--- src/rtl/colsr_pkg.sv ---
// Shared helpers for the column shift loader: column geometry functions and FSM state type.
// Geometry is a pure function of the multiplier width n.
package colsr_pkg;

  typedef enum logic {FILL, FULL} state_t;

  function automatic int col_count(input int n);
    return 2 * n - 1;
  endfunction

  function automatic int total_bits(input int n);
    return n * n;
  endfunction

  // Partial-product column heights rise 1..n then fall back to 1.
  function automatic int col_height(input int n, input int i);
    return ((i + 1) < (2 * n - 1 - i)) ? (i + 1) : (2 * n - 1 - i);
  endfunction

  function automatic int col_offset(input int n, input int i);
    int off;
    off = 0;
    for (int j = 0; j < i; j++) off += col_height(n, j);
    return off;
  endfunction

endpackage

--- src/rtl/colsr_column.sv ---
// Single partial-product column: H-bit shift register, newest bit at LSB, sync clear.
// Latency 1 cycle; no backpressure (shift_en is the only qualifier, clear wins).
module colsr_column #(
  parameter int H = 1
) (
  input  logic         clk,
  input  logic         rst_n,
  input  logic         clear,
  input  logic         shift_en,
  input  logic         din,
  output logic [H-1:0] col
);

  generate
    if (H == 1) begin : g_load
      always_ff @(posedge clk or negedge rst_n) begin
        if (!rst_n)        col <= '0;
        else if (clear)    col <= '0;
        else if (shift_en) col <= din;
      end
    end else begin : g_shift
      always_ff @(posedge clk or negedge rst_n) begin
        if (!rst_n)        col <= '0;
        else if (clear)    col <= '0;
        else if (shift_en) col <= {col[H-2:0], din};
      end
    end
  endgenerate

endmodule

--- src/rtl/column_shift_loader.sv ---
// Serial-to-column loader: N accepted beats fill 2N-1 columns, presented as one frame.
// Latency: out_valid rises the cycle after the N-th beat; in_ready low while a frame waits for out_ready.
// Optional COLSR_PARITY_EN adds a registered frame_parity output.
module column_shift_loader
  import colsr_pkg::*;
#(
  parameter  int N     = 13,
  localparam int COLS  = col_count(N),
  localparam int TOTAL = total_bits(N),
  localparam int CW    = $clog2(N + 1)
) (
  input  logic             clk,
  input  logic             rst_n,
  input  logic             clear,
  input  logic             in_valid,
  output logic             in_ready,
  input  logic [COLS-1:0]  src_bits,
  output logic             out_valid,
  input  logic             out_ready,
  output logic [TOTAL-1:0] cols_flat,
  output logic [CW-1:0]    beat_cnt
`ifdef COLSR_PARITY_EN
  ,
  output logic             frame_parity
`endif
);

  localparam logic [CW-1:0] LAST_BEAT = CW'(N - 1);

  state_t        state_q, state_d;
  logic [CW-1:0] beat_q;
  logic          shift_en;

  assign shift_en  = in_valid && (state_q == FILL);
  assign in_ready  = (state_q == FILL);
  assign out_valid = (state_q == FULL);
  assign beat_cnt  = beat_q;

  always_comb begin
    state_d = state_q;
    if (clear) begin
      state_d = FILL;
    end else begin
      case (state_q)
        FILL: if (in_valid && (beat_q == LAST_BEAT)) state_d = FULL;
        FULL: if (out_ready) state_d = FILL;
      endcase
    end
  end

  always_ff @(posedge clk or negedge rst_n) begin
    if (!rst_n) begin
      state_q <= FILL;
      beat_q  <= '0;
    end else begin
      state_q <= state_d;
      if (clear)                                beat_q <= '0;
      else if (shift_en)                        beat_q <= beat_q + CW'(1);
      else if ((state_q == FULL) && out_ready)  beat_q <= '0;
    end
  end

`ifdef COLSR_PARITY_EN
  logic [COLS-1:0] col_msb;
  logic            parity_q;
`endif

  for (genvar gi = 0; gi < COLS; gi++) begin : g_col
    localparam int H   = col_height(N, gi);
    localparam int OFF = col_offset(N, gi);

    colsr_column #(.H(H)) u_col (
      .clk      (clk),
      .rst_n    (rst_n),
      .clear    (clear),
      .shift_en (shift_en),
      .din      (src_bits[gi]),
      .col      (cols_flat[OFF+H-1:OFF])
    );

`ifdef COLSR_PARITY_EN
    assign col_msb[gi] = cols_flat[OFF+H-1];
`endif
  end

`ifdef COLSR_PARITY_EN
  // Each shift drops a column's MSB and adds its new LSB, so parity updates incrementally.
  always_ff @(posedge clk or negedge rst_n) begin
    if (!rst_n)        parity_q <= 1'b0;
    else if (clear)    parity_q <= 1'b0;
    else if (shift_en) parity_q <= parity_q ^ (^src_bits) ^ (^col_msb);
  end

  assign frame_parity = parity_q;
`endif

endmodule

--- config.mk ---
export PLATFORM = ihp-sg13g2
export DESIGN_NAME = column_shift_loader
export DESIGN_NICKNAME = d
export VERILOG_FILES = /design/src/rtl/colsr_pkg.sv /design/src/rtl/colsr_column.sv /design/src/rtl/column_shift_loader.sv
export SDC_FILE = /design/constraint.sdc
export NUM_CORES = 1
export LEC_CHECK = 0
export BUFFER_PORTS_ARGS = -buffer_cell sg13g2_buf_2
export CORE_MARGIN = 22
export CORE_UTILIZATION = 45
export DETAILED_ROUTE_END_ITERATION = 8
export PLACE_DENSITY = 0.73
export SETUP_SLACK_MARGIN = 0.3
export SLEW_MARGIN = 10
export SYNTH_ARGS = -nofsm -noshare
export SYNTH_HDL_FRONTEND = slang
export SYNTH_SLANG_ARGS = --single-unit
--- constraint.sdc ---
create_clock -name clk -period 1.2 [get_ports clk]
set_clock_uncertainty 0.2 [all_clocks]
set_input_delay 0.18 -clock clk [delete_from_list [all_inputs] [get_ports clk]]
set_output_delay 0.18 -clock clk [all_outputs]
set_load 0.1 [all_outputs]
# Word level (Yosys, flattened, before mapping)
# Index checks and enable logic that the tools add are counted.
[classes]
n_addsub = 1
n_eq_ne = 1
muxes = 57
bitwise = 1
reduce_logical = 5
[op_table]
columns = ["cell", "n"]
rows = [
  ["$mux W12", 4],
  ["$mux W11", 4],
  ["$mux W10", 4],
  ["$mux W9", 4],
  ["$mux W8", 4],
  ["$mux W4", 7],
  ["$mux W7", 4],
  ["$mux W13", 2],
  ["$mux W6", 4],
  ["$mux W5", 4],
  ["$mux W3", 4],
  ["$mux W2", 4],
  ["$mux W1", 7],
  ["$add A4 B1 Y4 const B", 1],
  ["$eq A4 B4 Y1 const B", 1],
  ["$logic_and A1 B1 Y1", 3],
  ["$reduce_bool A3 Y1", 1],
  ["$pmux W1 S2", 1],
  ["$reduce_bool A2 Y1", 1],
  ["$not A1 Y1", 1],
]
[word_totals]
regBits = 174
inputBits = 30
output_inout_bits = 175

# Depth between registers and ports, before layout
[depth]
depth_word = 5
depth_mapped = 7
depth_no_buf = 3

# Cells and area by module
# Synthesis repeated with hierarchy kept, for this count alone.
[hier_totals]
cells_unflattened = 742
hier_area_um2 = 14114.2
[by_module_without_submodules]
columns = ["module", "n_inst", "cells_each", "area_per_inst_um2", "seq_area_each_um2"]
rows = [
  ["colsr_column at g_col[11].u_col ...", 2, 51, 992.5, 587.9],
  ["colsr_column at g_col[10].u_col ...", 2, 47, 929.0, 538.9],
  ["colsr_column at g_col[15].u_col ...", 2, 43, 845.5, 489.9],
  ["colsr_column at g_col[16].u_col ...", 2, 37, 698.5, 440.9],
  ["colsr_column at g_col[17].u_col ...", 2, 33, 618.7, 391.9],
  ["colsr_column at g_col[18].u_col ...", 2, 29, 544.3, 342.9],
  ["colsr_column at g_col[12].u_col", 1, 55, 1061.4, 636.9],
  ["colsr_column at g_col[19].u_col ...", 2, 25, 469.9, 293.9],
  ["colsr_column at g_col[20].u_col ...", 2, 21, 395.5, 244.9],
  ["colsr_column at g_col[21].u_col ...", 2, 16, 297.6, 196.0],
  ["column_shift_loader", 1, 35, 566.1, 244.9],
  ["colsr_column at g_col[22].u_col ...", 2, 12, 223.2, 147.0],
  ["colsr_column at g_col[1].u_col ...", 2, 8, 148.8, 98.0],
  ["colsr_column at g_col[0].u_col ...", 2, 4, 79.8, 49.0],
]

# Worst setup path before layout
# OpenSTA, ideal clock, no wires.
[synth_path]
kind = "register to register"
start = "reg state_q (netlist: out_valid)"
end = "reg g_col[4].u_col.col[3]"
arrival_ns = 1.105
setup_slack_ns = -0.226
stages_incl_launch_ff = 8
n_path_buf = 4
path_cell_list = "dfrbpq_1 nand2b_1 buf_4 nor2_2 buf_4 buf_8 buf_8 a21o_1"
[synth_between]
elab_chain_cells = 3
[synth_lines]
columns = ["item", "line", "source"]
rows = [
  ["start, declared", "column_shift_loader.sv:30", "state_t state_q, state_d;"],
  ["start signal, assigned", "column_shift_loader.sv:56", "state_q <= state_d;"],
  ["$not A1 Y1", "n/a", ""],
  ["$logic_and A1 B1 Y1", "column_shift_loader.sv:34", "assign shift_en = in_valid && (state_q == FILL);"],
  ["$reduce_bool A2 Y1 (no line)", "n/a", ""],
  ["end signal, assigned", "colsr_column.sv:25", "else if (shift_en) col <= {col[H-2:0], din};"],
  ["end, declared", "colsr_column.sv:11", "output logic [H-1:0] col"],
]
# Every way passes these cells.
# A chain may end at the register's enable or synchronous reset.

# Final worst setup path
[layout_path]
start = "reg state_q (netlist: out_valid)"
end = "reg g_col[9].u_col.col[5]"
[layout_between]
elab_chain_cells = 3
[layout_lines]
columns = ["item", "line"]
rows = [
  ["$not A1 Y1", "n/a"],
  ["$logic_and A1 B1 Y1", "column_shift_loader.sv:34"],
  ["$reduce_bool A2 Y1 (no line)", "n/a"],
  ["end signal, assigned", "colsr_column.sv:25"],
  ["end, declared", "colsr_column.sv:11"],
]
# Every way passes these cells.

==> impl_metrics.tcl <==
set metrics [dict create \
    hold_ws_ps 46.3 \
    status "complete, but fails checks" \
    grt_max_degree 17 \
    sw_frac_of_total_pct 20.4 \
    drc 0 \
    fp.dieW_um 216 \
    drtIter0Drc 1277 \
    vias 9216 \
    p_per_area_mw_per_mm2 586 \
    fin_ws_ps -161 \
    ys_seq_area_share_pct 64.2 \
    netlist_instances 690 \
    seq_area_mm2 0.00884 \
    grt_pass1_vias 7683 \
    hold_class "in -> async" \
    die_h_um 216 \
    path_max_fanout 8 \
    combPwrFrac_pct 11.1 \
    crit_path_cell_trace "nor2b_2 > buf_2 > nand2_2 > buf_2 > buf_8 > buf_16 > o21ai_1" \
    power_w 0.0162 \
    initial_core_util_pct 45.5 \
    antenna_found_initial 0 \
    end_kind "flop" \
    worstMarginPinSlew_ps 252 \
    clock.fmax_mhz 735 \
    yosysWarnings 1 \
    required_ps 1200 \
    grt.total_usage_pct 13.6 \
    post-dp-hpwl_mm 24.7 \
    finalMaxSlewViolations 0 \
    cpLargestDelayFamily "buffers and inverters" \
    max-cap-violations 0 \
    coreArea_mm2 0.0291 \
    rows 45 \
    grt.overflow.total 0 \
    cts.path.max_buffers 3 \
    dp_cells 979 \
    synth_cell_types 23 \
    seqPwrFrac_pct 50.0 \
    wl_per_cell_um 49.6 \
    antenna_cells 0 \
    area_growth_pct 108 \
    ant_nets 0 \
    cp_slowest_stage_delay_ps 200 \
    hold_viol_final 0 \
    syn_nets 720 \
    critPathArrivalTime_ps 1360 \
    fin_cells 1267 \
    cts_sinks 174 \
    cts_tree "built" \
    max-vdd-ir-drop_mv 12.7 \
    synth.avg_cell_area_um2 19.2 \
    root_buffer "buf_8" \
    cp-start-kind "flop" \
    leakagePower_nw 614 \
    drv_fanout 1 \
    cpMostUsedCell "buf_2" \
    violations "fanout limit, setup timing" \
    totalWireLength_mm 62.8 \
    drive_gt1_share_pct 45.7 \
    p_clk_share_pct 38.9 \
    multi_input_area_mm2 0.00382 \
    cp_slowest_cell "dfrbpq_2" \
    htree_levels 5 \
    path_clk_slew_ps 30 \
    synth_seq_cells 174 \
    max-slew-margin-rel_pct 89.9 \
    crit_type "reg -> reg" \
    fin_tns_setup_ps -3660 \
    switchingPower_w 0.00330 \
    gp_congestion 0.550 \
    grt_pass1_wl_mm 68.3 \
    finalCritPeriodShare_pct 113 \
    clk_latency_ps 380 \
    setup_viol 102 \
    period_needed_ps 1360 \
    pin_count 205 \
    drtPass1Iterations 5 \
    path_buf_inv 4 \
    syn_area_mm2 0.0133 \
    die-area_mm2 0.0466 \
    via_per_inst 7.27 \
    finalNetCount 1285 \
    io_buffers 204 \
    n_tap_cell 0 \
    intPower_w 0.0129 \
    dp_slack_ps -92.9 \
    numCtsBuffers 49 \
    fillers 409 \
    rsz0062_at_grt "yes" \
]
## cells by family after synthesis
family | Yosys count | share of synthesized area, %
flip-flops | 174 | 64.2
XOR/XNOR | 1 | 0.109
buffers and inverters | 154 | 8.72
AND/OR/NAND/NOR | 189 | 13.1
AO/OA/AOI/OAI | 172 | 13.9
## stage by stage
step,utilization [%],instance area [um^2]
floorplan,-,13400
global placement,55.8,16300
detailed placement,55.9,16300
CTS,85.6,24900
global route,94.8,27600
finish,94.8,27600
## layer usage
metal / GRT usage [%] / routed length, um
Metal5: 0 / 105
Metal4: 1.37 / 9960
Metal3: 16.9 / 21800
Metal2: 39.0 / 30900
## power by group through the flow
stage,Clock [W],Sequential (W),Combinational (W)
final,0.00629,0.00810,0.00180
after global routing,0.00648,0.00811,0.00184
after CTS,0.00590,0.00809,0.00141
after detailed placement,0,0.00808,0.000999
after global placement,0,0.00808,0.000991
after floorplan,0,0.00838,0.000272
## layout make-up
cell class | count | share of cell area (%)
Inverter | 94 | 1.90
Clock inverter | 14 | 0.276
Timing Repair Buffer | 574 | 46.6
Clock buffer | 49 | 5.44
Sequential cell | 174 | 32.0
Multi-Input combinational cell | 362 | 13.8
## cell usage after synthesis (all sizes together)
library cell | count | area share (%)
a21o | 78 | 7.5
a21oi | 1 | 0.068
buf | 60 | 4.9
dfrbpq | 174 | 64
inv | 94 | 3.9
nand2 | 3 | 0.19
nand2b | 2 | 0.14
nand3 | 93 | 6.4
nand3b | 1 | 0.096
nand4 | 7 | 0.57
nor2 | 2 | 0.14
nor2b | 1 | 0.068
nor3 | 78 | 5.3
nor4 | 1 | 0.082
o21ai | 93 | 6.4
or4 | 1 | 0.11
xor2 | 1 | 0.11
## final timing paths
check	slack (ps)	to	from	cells after the start
setup / recovery	-160	g_col[9].u_col.col[5]$_DFFE_PN0P_	out_valid$_DFF_PN0_	7
hold / removal	50	g_col[13].u_col.col[5]$_DFFE_PN0P_	rst_n	2
setup reg to reg	-160	g_col[9].u_col.col[5]$_DFFE_PN0P_	out_valid$_DFF_PN0_	7
hold reg to reg	140	g_col[12].u_col.col[3]$_DFFE_PN0P_	g_col[12].u_col.col[2]$_DFFE_PN0P_	2
max in group asynchronous	310	g_col[15].u_col.col[1]$_DFFE_PN0P_	rst_n	4
min in group clk	50	g_col[19].u_col.col[0]$_DFFE_PN0P_	clear	4
## flip-flops by register name, summed over array words and instances (netlist names)
name / flops
out_valid: 1
beat_cnt: 4
g_col.u_col.col: 169
## repair_timing
item | 4_1_cts | 5_1_grt
endpoints found under the hold margin | 36 | 0
setup endpoints to repair | 349 | 380
cloned | 0 | 0
pin swaps | 10 | 55
resized for setup | 680 | 155
setup buffers | 105 | 90
hold buffers | 30 | 0
## cells in the final DEF, fill, tap and decap left out, drive strengths merged
master	synthesis	final
nand3b	1	1
o21ai	93	93
nor2b	1	1
dfrbpq	174	174
dlygate4sd2	0	1
a21o	78	78
or4	1	1
nand4	7	7
inv	94	108
dlygate4sd3	0	29
nand2	3	3
nor3	78	78
nand2b	2	2
a21oi	1	1
nor2	2	2
nand3	93	93
buf	60	593
nor4	1	1
xor2	1	1
No activity file was read; power rests on OpenSTA's default activity.
